`src/rtl/yubex_tla_pkg.sv`:
```
// Shared definitions for the tiny pattern generator / logic analyzer pair.
// Holds the waveform mode encodings, the generator FSM states, the LFSR
// constants and the 7-segment digit patterns. Segment a is bit 0, and the
// segment outputs are active-high.
package yubex_tla_pkg;

   typedef enum logic [2:0] {
      MODE_LOW    = 3'd0,
      MODE_HIGH   = 3'd1,
      MODE_SQUARE = 3'd2,
      MODE_RISE   = 3'd3,
      MODE_FALL   = 3'd4,
      MODE_PULSE  = 3'd5,
      MODE_PRBS   = 3'd6,
      MODE_BURST  = 3'd7
   } mode_e;

   typedef enum logic [1:0] {
      IDLE    = 2'd0,
      ONESHOT = 2'd1,
      CONT    = 2'd2
   } state_e;

   localparam logic [7:0] LFSR_SEED  = 8'h01;
   // x^8+x^6+x^5+x^4+1 as a Fibonacci register: feedback from bits 7,5,4,3
   localparam logic [7:0] LFSR_TAPS  = 8'b1011_1000;
   // Burst = 4 pulses of 1 tick high / 1 tick low; the last tick index is 7
   localparam logic [7:0] BURST_LAST = 8'd7;

   localparam logic [6:0] SEG_0 = 7'h3F;
   localparam logic [6:0] SEG_1 = 7'h06;
   localparam logic [6:0] SEG_2 = 7'h5B;
   localparam logic [6:0] SEG_3 = 7'h4F;
   localparam logic [6:0] SEG_4 = 7'h66;
   localparam logic [6:0] SEG_5 = 7'h6D;
   localparam logic [6:0] SEG_6 = 7'h7D;
   localparam logic [6:0] SEG_7 = 7'h07;

   function automatic logic [6:0] seg_digit(input logic [2:0] d);
      logic [6:0] s;
      case (d)
         3'd0:    s = SEG_0;
         3'd1:    s = SEG_1;
         3'd2:    s = SEG_2;
         3'd3:    s = SEG_3;
         3'd4:    s = SEG_4;
         3'd5:    s = SEG_5;
         3'd6:    s = SEG_6;
         default: s = SEG_7;
      endcase
      return s;
   endfunction

   function automatic logic [7:0] lfsr_next(input logic [7:0] l);
      return {l[6:0], ^(l & LFSR_TAPS)};
   endfunction

   // Output level driven in the cycle a mode is started
   function automatic logic mode_init(input mode_e m);
      return !(m == MODE_LOW || m == MODE_RISE);
   endfunction

   // Modes that finish on their own and fall back to IDLE
   function automatic logic mode_oneshot(input mode_e m);
      return (m == MODE_RISE) || (m == MODE_FALL) ||
             (m == MODE_PULSE) || (m == MODE_BURST);
   endfunction

endpackage

```
`src/rtl/yubex_tick_prescaler.sv`:
```
// Bit-period prescaler. Counts 0..DIV-1 and flags tick while the count sits
// at DIV-1, then wraps. clr restarts the period so a new waveform gets a full
// first bit.
//   clk  in  system clock
//   rst  in  asynchronous active-high reset
//   clr  in  synchronous restart of the count
//   tick out one-cycle strobe every DIV clocks
module yubex_tick_prescaler #(
   parameter logic [13:0] DIV = 14'd1250
) (
   input  logic clk,
   input  logic rst,
   input  logic clr,
   output logic tick
);

   logic [13:0] r_cnt;

   assign tick = (r_cnt == DIV - 14'd1);

   always_ff @(posedge clk or posedge rst) begin
      if (rst)              r_cnt <= '0;
      else if (clr || tick) r_cnt <= '0;
      else                  r_cnt <= r_cnt + 14'd1;
   end

endmodule

```
`src/rtl/yubex_tiny_pattern_generator.sv`:
```
// Programmable single-pin stimulus source. A rising edge on start (asynchronous,
// synchronized here) latches mode and launches a static level, single edge,
// pulse, square wave, pulse burst or PRBS on pattern_out. The latched mode is
// shown on a 7-segment digit.
//   clk         in  system clock
//   rst         in  asynchronous active-high reset
//   mode[2:0]   in  waveform select, sampled only on an accepted start
//   start       in  asynchronous start request, rising edge accepted
//   pattern_out out registered waveform
//   busy        out high while a waveform is running
//   seg[6:0]    out 7-segment digit of the latched mode (a = bit 0)
module yubex_tiny_pattern_generator
   import yubex_tla_pkg::*;
#(
   parameter logic [13:0] DIV         = 14'd1250,
   parameter logic [7:0]  PULSE_TICKS = 8'd4
) (
   input  logic       clk,
   input  logic       rst,
   input  logic [2:0] mode,
   input  logic       start,
   output logic       pattern_out,
   output logic       busy,
   output logic [6:0] seg
);

   logic       r_s0, r_s1, r_s2;
   state_e     r_state, w_state_nxt;
   mode_e      r_mode_q, w_mode_nxt;
   logic [7:0] r_lfsr, w_lfsr_nxt;
   logic [7:0] r_tcnt, w_tcnt_nxt;
   logic       r_pattern, w_pat_nxt;
   logic       w_start_pulse;
   logic       w_tick;

   // s0/s1 resolve metastability, s2 gives the edge detect
   always_ff @(posedge clk or posedge rst) begin
      if (rst) begin
         r_s0 <= 1'b0;
         r_s1 <= 1'b0;
         r_s2 <= 1'b0;
      end else begin
         r_s0 <= start;
         r_s1 <= r_s0;
         r_s2 <= r_s1;
      end
   end

   assign w_start_pulse = r_s1 & ~r_s2;

   yubex_tick_prescaler #(.DIV(DIV)) u_presc (
      .clk  (clk),
      .rst  (rst),
      .clr  (w_start_pulse),
      .tick (w_tick)
   );

   always_ff @(posedge clk or posedge rst) begin
      if (rst) begin
         r_state   <= IDLE;
         r_mode_q  <= MODE_LOW;
         r_lfsr    <= LFSR_SEED;
         r_tcnt    <= '0;
         r_pattern <= 1'b0;
      end else begin
         r_state   <= w_state_nxt;
         r_mode_q  <= w_mode_nxt;
         r_lfsr    <= w_lfsr_nxt;
         r_tcnt    <= w_tcnt_nxt;
         r_pattern <= w_pat_nxt;
      end
   end

   // A start always wins over a coincident tick, so a restart begins with a
   // full first bit period.
   always_comb begin
      w_state_nxt = r_state;
      w_mode_nxt  = r_mode_q;
      w_lfsr_nxt  = r_lfsr;
      w_tcnt_nxt  = r_tcnt;
      w_pat_nxt   = r_pattern;
      if (w_start_pulse) begin
         w_mode_nxt  = mode_e'(mode);
         w_lfsr_nxt  = LFSR_SEED;
         w_tcnt_nxt  = '0;
         w_pat_nxt   = mode_init(mode_e'(mode));
         w_state_nxt = mode_oneshot(mode_e'(mode)) ? ONESHOT : CONT;
      end else if (w_tick) begin
         case (r_state)
            CONT: begin
               case (r_mode_q)
                  MODE_SQUARE: w_pat_nxt = ~r_pattern;
                  MODE_PRBS: begin
                     w_lfsr_nxt = lfsr_next(r_lfsr);
                     w_pat_nxt  = w_lfsr_nxt[0];
                  end
                  default: ;
               endcase
            end
            ONESHOT: begin
               case (r_mode_q)
                  MODE_RISE: begin
                     w_pat_nxt   = 1'b1;
                     w_state_nxt = IDLE;
                  end
                  MODE_PULSE: begin
                     if (r_tcnt == PULSE_TICKS - 8'd1) begin
                        w_pat_nxt   = 1'b0;
                        w_state_nxt = IDLE;
                     end else begin
                        w_tcnt_nxt = r_tcnt + 8'd1;
                     end
                  end
                  MODE_BURST: begin
                     // ticks 1..7 toggle; the 8th ends low
                     if (r_tcnt == BURST_LAST) begin
                        w_pat_nxt   = 1'b0;
                        w_state_nxt = IDLE;
                     end else begin
                        w_pat_nxt  = ~r_pattern;
                        w_tcnt_nxt = r_tcnt + 8'd1;
                     end
                  end
                  default: begin
                     // MODE_FALL: single falling edge
                     w_pat_nxt   = 1'b0;
                     w_state_nxt = IDLE;
                  end
               endcase
            end
            default: ;
         endcase
      end
   end

   assign pattern_out = r_pattern;
   assign busy        = (r_state != IDLE);
   assign seg         = seg_digit(r_mode_q);

endmodule

```
`config.mk`:
```
export PLATFORM = ihp-sg13g2
export DESIGN_NAME = yubex_tiny_pattern_generator
export DESIGN_NICKNAME = d
export VERILOG_FILES = /design/src/rtl/yubex_tla_pkg.sv /design/src/rtl/yubex_tick_prescaler.sv /design/src/rtl/yubex_tiny_pattern_generator.sv
export SDC_FILE = /design/constraint.sdc
export NUM_CORES = 1
export LEC_CHECK = 0
export ABC_AREA = 1
export BUFFER_PORTS_ARGS = -buffer_cell sg13g2_buf_2
export CORE_ASPECT_RATIO = 0.6
export CORE_MARGIN = 20
export CORE_UTILIZATION = 54
export CTS_CLUSTER_DIAMETER = 120
export DETAILED_ROUTE_END_ITERATION = 7
export PLACE_DENSITY = 0.78
export SETUP_SLACK_MARGIN = 0.05
export SYNTH_ARGS = -nofsm -noshare
export SYNTH_HDL_FRONTEND = slang
export SYNTH_SLANG_ARGS = --single-unit
export TNS_END_PERCENT = 10
```
`constraint.sdc`:
```
create_clock -name clk -period 1.2 [get_ports clk]
set_input_delay 0.24 -clock clk [delete_from_list [all_inputs] [get_ports clk]]
set_output_delay 0.24 -clock clk [all_outputs]
set_load 0.05 [all_outputs]
```
==> out/qor.csv, run 1 <==
stage,metric,value,unit
clock_tree,insertion_delay,0.23,ns
finish,layout_commonest_cell,buf_1,
hold_path,holdPathStages,1,
synth,yosysTopAreaCellShare,50.7,%
finish,drive_above_1_share,24.3,%
clock_tree,cts.htree.levels,3,
floorplan,die_h,105,um
routing,vias,2028,
synth,postSynthCellCount,261,
sta,slew_headroom,91.7,%
global_route,gr-max-usage-layer,Metal2,
synth,ys_seq_area_share,50.7,%
sta,hold_violations,0,
sta,setup_violations,0,
routing,drtIter0Drc,114,
finish,final_nets,348,
floorplan,fp-row-count,16,
global_route,metal4_usage,0.0921,%
synth,synth_area_leader_cell,dfrbpq_1,
critical_path,cp.arrival,1.29,ns
finish,regArea,1930,um2
synth,muxShareOfSynthArea,0.482,%
critical_path,critical_path_required,1.30,ns
critical_path,worstSetupEndpointType,register,
finish,final_cell_mix,"buf_1 (54), nand2_1 (31), inv_1 (31)",
critical_path,cp_max_fo,8,
synth,synth_compound_area_share,8.19,%
synth,ys_ff_latch,39,
sta,layout_min_cycle_time,1.19,ns
global_route,grt_pass1_wl,12300,um
clock_tree,clockBufferDepth,2,
floorplan,num_tap_cells,0,
sta,rsz0062_at_grt,yes,
routing,drt-vias-per-instance,5.86,
floorplan,initial_core_util,57.9,%
sta,fmax,0.841,GHz
routing,drt_first_pass_iters,4,
clock_tree,cts_tree,built,
floorplan,core,6500,um2
global_route,grt_usage,7.01,%
power,max-vdd-ir-drop,5040,uV
critical_path,rr_worst_depth,7,
global_route,grt_start_max_net_pins,9,
place,dp_hpwl,5300,um
synth,synthSimpleGateAreaFrac,31.0,%
finish,area_growth,25.8,%
global_route,grt_pass1_vias,2065,
sta,tightest_slew,0.207,ns
power,p_leak,138,nW
sta,fin_skew,0.00814,ns
sta,final_max_slew_viol_count,0,
critical_path,r2r_start,u_presc.r_cnt[6]$_DFF_PP0_,
routing,wl,7720,um
synth,syn_nets,267,
routing,avgRoutedWirePerCell,22.3,um
global_route,metal3_usage,11.5,%
synth,avgSynthCellArea,14.4,um2
critical_path,startpoint,u_presc.r_cnt[6]$_DFF_PP0_,
finish,diodes,0,
synth,synth_comb_area_leader,simple AND/OR/NAND/NOR gates,
synth,synth_area_leaders,"dfrbpq_1 (51%), nand2_1 (7.5%), nor2_1 (6.2%)",
synth,ys.flop_type,dfrbpq_1,
synth,synth.distinct_cells,26,
place,globalplace.congestion,0.516,
clock_tree,root_buffer,buf_4,
clock_tree,numCtsBuffers,9,
finish,multi_input_area,1670,um2
sta,drv_fanout,0,
synth,synth_xor_area_share,1.54,%
floorplan,die_area,15500,um2
critical_path,setup.worst_path.start_class,register,
job,drv_cap,0,
clock_tree,cts_sinks,39,
power,power,3.11,mW
power,powerDensity,657,nW/um2
synth,ys.warnings.count,1,
floorplan,die-width,148,um
outcome,status,finished clean,
hold_path,min-delay-start,start,
clock_tree,clk_pin_slew,0.04,ns
sta,final.period_utilization,99.1,%
routing,ant_nets,0,
global_route,overflow,0,
critical_path,critPathKind,reg -> reg,
place,io_buffers,14,
routing,drc,0,
finish,utilization,72.9,%
global_route,antenna_found_initial,0,
synth,synth_area,3770,um2
finish,n_fill_cell,302,
floorplan,num_io_pins,15,
global_route,use_metal2,17.2,%
hold_path,hold_class,in -> reg,
per-stage QoR:
step	setup WS, ns	TNS (ns)	instances	hold WS, ns	cell area [um2]
after floorplan	-0.0503	-0.0503	261	0.184	3800
after global placement	0.0183	0	301	0.185	4150
after detailed placement	-0.0328	-0.0993	302	0.189	4160
after CTS	0.0385	0	335	0.101	4530
after global routing	-0.0891	-1.01	346	0.0863	4740
final	0.0106	0	346	0.107	4740
cell usage after synthesis, types with 2 or more instances:
cell type / number
nor2_1: 32
inv_1: 35
and3_1: 2
inv_4: 4
nor3_2: 2
buf_2: 2
and2_1: 2
nand4_1: 5
a21oi_1: 9
nor3_1: 24
nor2b_1: 3
nand3_1: 21
nand2_1: 39
xor2_1: 2
nand2_2: 2
o21ai_1: 25
xnor2_1: 2
buf_1: 2
dfrbpq_1: 39
nor4_1: 3
metal layers:
metal   up-vias  wire (um)  share of wire [%]
Metal3       68       3550                 46
Metal4        0        363                4.7
Metal5        -          0                  0
Metal2      908       3810                 49
Metal1     1052          -                  -
state kept, by name, indices dropped and copies added, names as in the netlist:
signal and cells:
u_presc.r_cnt 14, r_lfsr 8, r_tcnt 8, r_mode_q 3, r_state 2, pattern_out 1
r_s0 1, r_s1 1, r_s2 1
cell type report:
type                       count  share of cell area [%]
timing repair buffer          76                    15.1
clock buffer                  14                    3.52
clock inverter                 1                   0.115
sequential                    39                    40.7
multi-input combinational    177                    35.4
inverter                      39                    5.21
timing repair:
action / 4_1_cts / 5_1_grt
endpoints found under the setup margin: 17 / 36
gates resized for setup: 15 / 29
pin swaps: 14 / 12
setup buffers: 18 / 11
hold buffers: 0 / 0
path summary, 6_finish.rpt:
check / endpoint / slack (ns)
min: r_s0$_DFF_PP0_ / 0.11
max in group asynchronous: r_lfsr[5]$_DFFE_PP0P_ / 0.54
min in group asynchronous: r_lfsr[1]$_DFFE_PP0P_ / 0.38
max reg2reg: r_lfsr[6]$_DFFE_PP0P_ / 0.01
min reg2reg: r_s1$_DFF_PP0_ / 0.21
max: r_lfsr[6]$_DFFE_PP0P_ / 0.01
power breakdown:
part | switching [mW] | internal, mW | total, mW
clock | 0.304 | 0.324 | 0.628
sequential | 0.0579 | 1.89 | 1.95
combinational | 0.327 | 0.206 | 0.533
worst max-delay path, cell delays in order (launching register included):
cell,delay (ns)
dfrbpq_2,0.21
nand3_1,0.13
nor2_1,0.08
nand3_1,0.14
o21ai_1,0.17
buf_2,0.16
buf_2,0.10
o21ai_1,0.07
logic make-up after synthesis:
family,after synthesis
simple gates,138
compound gates,34
buf+inv,45
xor+xnor,4
mux,1
flops,39
(Power assumes the default switching activity.)
==> inputs of run 2 (changes only) <==
--- a/config.mk
+++ b/config.mk
@@ -13,6 +13,7 @@
 export CTS_CLUSTER_DIAMETER = 120
 export DETAILED_ROUTE_END_ITERATION = 7
 export PLACE_DENSITY = 0.78
+export RECOVER_POWER = 50
 export SETUP_SLACK_MARGIN = 0.05
 export SYNTH_ARGS = -nofsm -noshare
 export SYNTH_HDL_FRONTEND = slang
==> out/qor.csv, run 2 (synthesis results as in run 1) <==
stage,metric,value,unit,change
hold_path,hold_class,in -> reg,,unchanged
critical_path,critPathBufInv,3,,was 2
power,max-vdd-ir-drop,8730,uV,was 5040 uV
sta,drv_fanout,0,,unchanged
floorplan,num_io_pins,15,,unchanged
finish,final_cell_mix,"buf_1 (57), nand2_1 (31), inv_1 (31)",,"was buf_1 (54), nand2_1 (31), inv_1 (31)"
floorplan,die_h,105,um,unchanged
sta,hold_violations,0,,unchanged
power,powerDensity,663,nW/um2,was 657 nW/um2
routing,vias,2022,,was 2028
finish,n_fill_cell,308,,was 302
floorplan,die_area,15500,um2,unchanged
place,globalplace.congestion,0.516,,unchanged
sta,fmax,0.846,GHz,was 0.841 GHz
job,drv_cap,0,,unchanged
finish,reg_top3,"u_presc.r_cnt: 14 flops, r_lfsr: 8 flops, r_tcnt: 8 flops",,unchanged
sta,final.period_utilization,98.5,%,was 99.1%
critical_path,slowest_delay,0.20,ns,was 0.21 ns
outcome,status,finished clean,,unchanged
sta,fin_skew,0.00821,ns,was 0.00814 ns
clock_tree,cts_tree,built,,unchanged
clock_tree,clk_pin_slew,0.04,ns,about the same
finish,area_growth,24.5,%,was 25.8%
critical_path,crit_slowest_cell,dfrbpq_1,,was dfrbpq_2
sta,layout_min_cycle_time,1.18,ns,was 1.19 ns
finish,diodes,0,,unchanged
sta,rsz0062_at_grt,yes,,unchanged
routing,drc,0,,unchanged
global_route,antenna_found_initial,0,,unchanged
critical_path,setup.worst_path.start_class,register,,unchanged
critical_path,path_cells,inv_4 > nand2_2 > nor3_2 > nand3_1 > o21ai_1 > buf_2 > buf_2 > o21ai_1,,was nand3_1 > nor2_1 > nand3_1 > o21ai_1 > buf_2 > buf_2 > o21ai_1
critical_path,startpoint,u_presc.r_cnt[3]$_DFF_PP0_,,was u_presc.r_cnt[6]$_DFF_PP0_
place,dp_hpwl,5300,um,unchanged
sta,slew_headroom,91.8,%,was 91.7%
floorplan,core,6500,um2,unchanged
routing,drtIter0Drc,119,,was 114
sta,fin_hold_ws,0.106,ns,was 0.107 ns
clock_tree,clockBufferDepth,2,,unchanged
finish,largest_reg_flops,14,,unchanged
finish,drive_above_1_share,23.4,%,was 24.3%
clock_tree,numCtsBuffers,9,,unchanged
global_route,overflow,0,,unchanged
routing,drt_first_pass_iters,4,,unchanged
floorplan,fp-row-count,16,,unchanged
sta,setup_violations,0,,unchanged
global_route,grt_usage,7.01,%,unchanged
finish,final_nets,348,,unchanged
finish,layout_commonest_cell,buf_1,,unchanged
critical_path,worstSetupEndpointType,register,,unchanged
global_route,grt_start_max_net_pins,9,,unchanged
sta,tightest_slew,0.206,ns,was 0.207 ns
critical_path,critical_path.top_delay_family,simple AND/OR/NAND/NOR gates,,unchanged
routing,avgRoutedWirePerCell,22.3,um,about the same
floorplan,num_tap_cells,0,,unchanged
critical_path,critPathKind,reg -> reg,,unchanged
clock_tree,cts.htree.levels,3,,unchanged
hold_path,min-delay-start,start,,unchanged
global_route,grt_pass1_vias,2065,,unchanged
clock_tree,root_buffer,buf_4,,unchanged
sta,final_max_slew_viol_count,0,,unchanged
critical_path,critical_path_required,1.30,ns,about the same
global_route,grt_pass1_wl,12300,um,unchanged
clock_tree,insertion_delay,0.23,ns,about the same
finish,largest_register,u_presc.r_cnt,,unchanged
place,io_buffers,14,,unchanged
critical_path,cp_max_fo,8,,unchanged
routing,ant_nets,0,,unchanged
floorplan,initial_core_util,57.9,%,unchanged
floorplan,die-width,148,um,unchanged
power,power,3.11,mW,about the same
clock_tree,cts_sinks,39,,unchanged
power,p_leak,139,nW,was 138 nW
routing,drt-vias-per-instance,5.84,,was 5.86
critical_path,r2r_start,u_presc.r_cnt[3]$_DFF_PP0_,,was u_presc.r_cnt[6]$_DFF_PP0_
critical_path,cp.arrival,1.28,ns,was 1.29 ns
routing,wl,7720,um,about the same
-- run 2: area by class of cell --
cell class | count | area, um2 | share of cell area, %
clock buffers | 14 | 167 | 3.56
clock inverters | 1 | 5.44 | 0.116
inverters | 39 | 247 | 5.26
multi-input cells | 177 | 1670 | 35.7
flip-flops and latches | 39 | 1930 | 41.1
repair buffers | 76 | 666 | 14.2
-- run 2: worst register-to-register path, stage by stage (launching register included) --
cell      delay [ns]
dfrbpq_1        0.20
inv_4           0.03
nand2_2         0.08
nor3_2          0.09
nand3_1         0.14
o21ai_1         0.18
buf_2           0.16
buf_2           0.11
o21ai_1         0.07
-- run 2: per-layer routing --
metal	vias up	wire [um]	GRT usage [%]
Metal5	-	0	0
Metal4	0	314	0.0921
Metal2	910	3860	17.2
Metal1	1052	-	-
Metal3	60	3550	11.5
-- run 2: power by group --
group	internal, mW	total [mW]	switching [mW]
Combinational	0.199	0.525	0.326
Clock	0.324	0.629	0.305
Sequential	1.89	1.95	0.0579
Total	2.42	3.11	0.690
-- run 2: stage by stage --
| stage | std cells | setup slack (ns) | area [um2] | TNS, ns | util (%) |
|---|---|---|---|---|---|
| global placement | 301 | 0.0183 | 4150 | 0 | 63.9 |
| detailed placement | 302 | -0.0328 | 4160 | -0.0993 | 64.0 |
| finish | 346 | 0.0175 | 4690 | 0 | 72.1 |
| CTS | 335 | 0.0385 | 4530 | 0 | 69.7 |
| global route | 346 | -0.0891 | 4690 | -1.01 | 72.1 |
| floorplan | 261 | -0.0503 | 3800 | -0.0503 | - |
-- run 2: worst paths after layout --
check                                        endpoint  slack [ns]  depth (start not counted)
min                                    r_s0$_DFF_PP0_        0.11                          1
max in group asynchronous  u_presc.r_cnt[2]$_DFF_PP0_        0.34                          4
min in group asynchronous       r_lfsr[1]$_DFFE_PP0P_        0.36                          2
max reg2reg                     r_lfsr[6]$_DFFE_PP0P_        0.02                          8
max                             r_lfsr[6]$_DFFE_PP0P_        0.02                          8
min reg2reg                            r_s1$_DFF_PP0_        0.21                          0
-- run 2: repair_timing --
item,CTS,global route
pin swaps,14,12
endpoints found under the setup margin,17,36
hold buffers,0,0
gates resized for setup,15,29
setup buffers,18,11
==> inputs of run 3 (changes only) <==
--- a/config.mk
+++ b/config.mk
@@ -9,10 +9,10 @@
 export BUFFER_PORTS_ARGS = -buffer_cell sg13g2_buf_2
 export CORE_ASPECT_RATIO = 0.6
 export CORE_MARGIN = 20
-export CORE_UTILIZATION = 54
+export CORE_UTILIZATION = 35
 export CTS_CLUSTER_DIAMETER = 120
+export CTS_CLUSTER_SIZE = 5
 export DETAILED_ROUTE_END_ITERATION = 7
-export PLACE_DENSITY = 0.78
 export RECOVER_POWER = 50
 export SETUP_SLACK_MARGIN = 0.05
 export SYNTH_ARGS = -nofsm -noshare
==> out/qor.csv, run 3 (synthesis results as in run 1) <==
stage,metric,value,unit,change
clock_tree,cts.htree.levels,3,,unchanged
clock_tree,cts_tree,built,,unchanged
floorplan,die_area,20900,um2,was 15500 um2
sta,layout_min_cycle_time,1.20,ns,was 1.18 ns
power,powerDensity,660,nW/um2,was 663 nW/um2
power,switching_power,672,uW,was 690 uW
floorplan,num_io_pins,15,,unchanged
sta,tightest_slew,0.217,ns,was 0.206 ns
routing,drc,0,,unchanged
critical_path,worstSetupEndpointType,output pin,,was register
clock_tree,clk_pin_slew,0.04,ns,about the same
routing,drt_first_pass_iters,4,,unchanged
clock_tree,clockBufferDepth,2,,unchanged
place,place_ws,0.0375,ns,was -0.0328 ns
power,switching_share,21.7,%,was 22.2%
sta,fmax,0.832,GHz,was 0.846 GHz
finish,layout_commonest_cell,buf_1,,unchanged
floorplan,core,10100,um2,was 6500 um2
clock_tree,insertion_delay,0.23,ns,about the same
sta,setup_violations,1,,was 0
sta,tns,-0.00257,ns,was 0 ns
floorplan,die-width,174,um,was 148 um
power,clockPowerShare,20.6,%,was 20.3%
floorplan,die_h,120,um,was 105 um
critical_path,rr_worst_depth,8,,unchanged
power,max-vdd-ir-drop,6930,uV,was 8730 uV
routing,drt-vias-per-instance,5.46,,was 5.84
job,drv_cap,0,,unchanged
sta,final_max_slew_viol_count,0,,unchanged
critical_path,critPathKind,reg -> out,,was reg -> reg
power,intPower,2.43,mW,was 2.42 mW
finish,drive_above_1_share,20.4,%,was 23.4%
finish,final_nets,354,,was 348
finish,diodes,0,,unchanged
routing,drtIter0Drc,52,,was 119
critical_path,slowest_delay,0.19,ns,was 0.20 ns
finish,largest_reg_flops,14,,unchanged
finish,final_area,4700,um2,was 4690 um2
finish,largest_register,u_presc.r_cnt,,unchanged
routing,wl,7020,um,was 7720 um
sta,drv_fanout,0,,unchanged
place,dp.cells,320,,was 302
critical_path,rr_endpoint,r_lfsr[7]$_DFFE_PP0P_,,was r_lfsr[6]$_DFFE_PP0P_
global_route,grt_pass1_wl,11600,um,was 12300 um
sta,final.period_utilization,100,%,was 98.5%
clock_tree,numCtsBuffers,9,,unchanged
sta,hold_violations,0,,unchanged
routing,avgRoutedWirePerCell,19.9,um,was 22.3 um
outcome,status,"finished, violations left",,was finished clean
critical_path,cp_max_fo,5,,was 8
hold_path,holdPathStages,1,,unchanged
clock_tree,cts_sinks,39,,unchanged
critical_path,r2r_start,r_mode_q[2]$_DFFE_PP0P_,,was u_presc.r_cnt[3]$_DFF_PP0_
finish,final_cells,353,,was 346
sta,fin_skew,0.00616,ns,was 0.00821 ns
critical_path,cp.arrival,0.96,ns,was 1.28 ns
sta,slew_headroom,91.3,%,was 91.8%
critical_path,critical_path_required,0.96,ns,was 1.30 ns
place,io_buffers,14,,unchanged
finish,final_cell_mix,"buf_1 (60), nand2_1 (35), inv_1 (33)",,"was buf_1 (57), nand2_1 (31), inv_1 (31)"
finish,area_growth,24.7,%,was 24.5%
hold_path,holdPathEnd,r_s0$_DFF_PP0_,,unchanged
finish,n_fill_cell,631,,was 308
hold_path,min-delay-start,start,,unchanged
place,globalplace.congestion,0.546,,was 0.516
routing,vias,1927,,was 2022
critical_path,crit_slowest_cell,dfrbpq_2,,was dfrbpq_1
clock_tree,root_buffer,buf_4,,unchanged
clock_tree,ctsHoldBuffers,0,,unchanged
place,placed_area,4260,um2,was 4160 um2
global_route,overflow,0,,unchanged
floorplan,num_tap_cells,0,,unchanged
floorplan,initial_core_util,37.3,%,was 57.9%
routing,ant_nets,0,,unchanged
global_route,grt_usage,4.95,%,was 7.01%
global_route,grt_start_max_net_pins,9,,unchanged
power,power_frac_comb,16.5,%,was 16.9%
critical_path,path_cells,inv_4 > nor3_2 > buf_2 > nor2_2 > nand2_2 > or2_2 > buf_8,,was inv_4 > nand2_2 > nor3_2 > nand3_1 > o21ai_1 > buf_2 > buf_2 > o21ai_1
floorplan,fp-row-count,20,,was 16
sta,rsz0062_at_grt,yes,,unchanged
hold_path,hold_class,in -> reg,,unchanged
power,seq_power_share,62.9,%,was 62.8%
finish,reg_top3,"u_presc.r_cnt: 14 flops, r_lfsr: 8 flops, r_tcnt: 8 flops",,unchanged
global_route,antenna_found_initial,0,,unchanged
critical_path,setup.worst_path.start_class,register,,unchanged
critical_path,r2r_slack,0.04,ns,was 0.02 ns
global_route,grt_pass1_vias,1933,,was 2065
outcome,failed_checks,setup timing,,
power,p_leak,354,nW,was 139 nW
sta,fin_hold_ws,0.0935,ns,was 0.106 ns
place,dp_hpwl,5180,um,was 5300 um
sta,fin_ws,-0.00257,ns,was 0.0175 ns
## run 3: cell count changes in the layout (fill, tap and decap cells not counted), sizes merged
cell  before  now
buf       90   97
## run 3: worst max path at each step
stage	startpoint	end	slack [ns]
2_1_floorplan	r_mode_q[1]$_DFFE_PP0P_	seg[0]	-0.05
3_3_place_gp	u_presc.r_cnt[2]$_DFF_PP0_	r_lfsr[7]$_DFFE_PP0P_	0.05
3_5_place_dp	u_presc.r_cnt[3]$_DFF_PP0_	r_lfsr[7]$_DFFE_PP0P_	0.04
4_1_cts	r_mode_q[1]$_DFFE_PP0P_	seg[0]	-0.001
5_1_grt	r_mode_q[2]$_DFFE_PP0P_	seg[0]	-0.08
6_report	r_mode_q[2]$_DFFE_PP0P_	seg[0]	-0.003
## run 3: what timing repair did
action                                  4_1_cts  5_1_grt
endpoints found under the setup margin       12       35
pin swaps                                     9        7
resized for setup                            19       17
setup buffers                                16        1
## run 3: through the flow
step / total power [mW] / utilization, %
2_1_floorplan: 2.26 / -
3_3_place_gp: 2.40 / 42.2
3_5_place_dp: 2.40 / 42.2
4_1_cts: 3.12 / 46.2
5_1_grt: 3.23 / 46.5
6_report: 3.10 / 46.5
## run 3: worst max-delay path, delay by kind of cell, from the launching register on
family | cells | cell delay [ns]
buffers and inverters | 3 | 0.21
flip-flops | 1 | 0.19
AND/OR/NAND/NOR | 4 | 0.32
## run 3: cell type report
type | count | area (um2) | area share (%)
clock buffers | 15 | 174 | 3.71
clock inverters | 1 | 5.44 | 0.116
inverters | 39 | 243 | 5.18
multi-input cells | 177 | 1640 | 34.9
flip-flops and latches | 39 | 1920 | 41.0
repair buffers | 82 | 711 | 15.1
## run 3: metal layers
| metal | up-vias | wire length, um | GRT usage (%) |
|---|---|---|---|
| Metal3 | 30 | 3800 | 9.37 |
| Metal4 | 0 | 95 | 0 |
| Metal5 | - | 0 | 0 |
| Metal2 | 831 | 3120 | 10.5 |
| Metal1 | 1066 | - | - |
## run 3: power groups by stage
| stage | clock [mW] | combinational, mW | sequential (mW) |
|---|---|---|---|
| after floorplan | 0 | 0.292 | 1.97 |
| after global placement | 0 | 0.431 | 1.97 |
| after detailed placement | 0 | 0.434 | 1.97 |
| after CTS | 0.665 | 0.508 | 1.95 |
| after global routing | 0.709 | 0.562 | 1.96 |
| final | 0.639 | 0.513 | 1.95 |
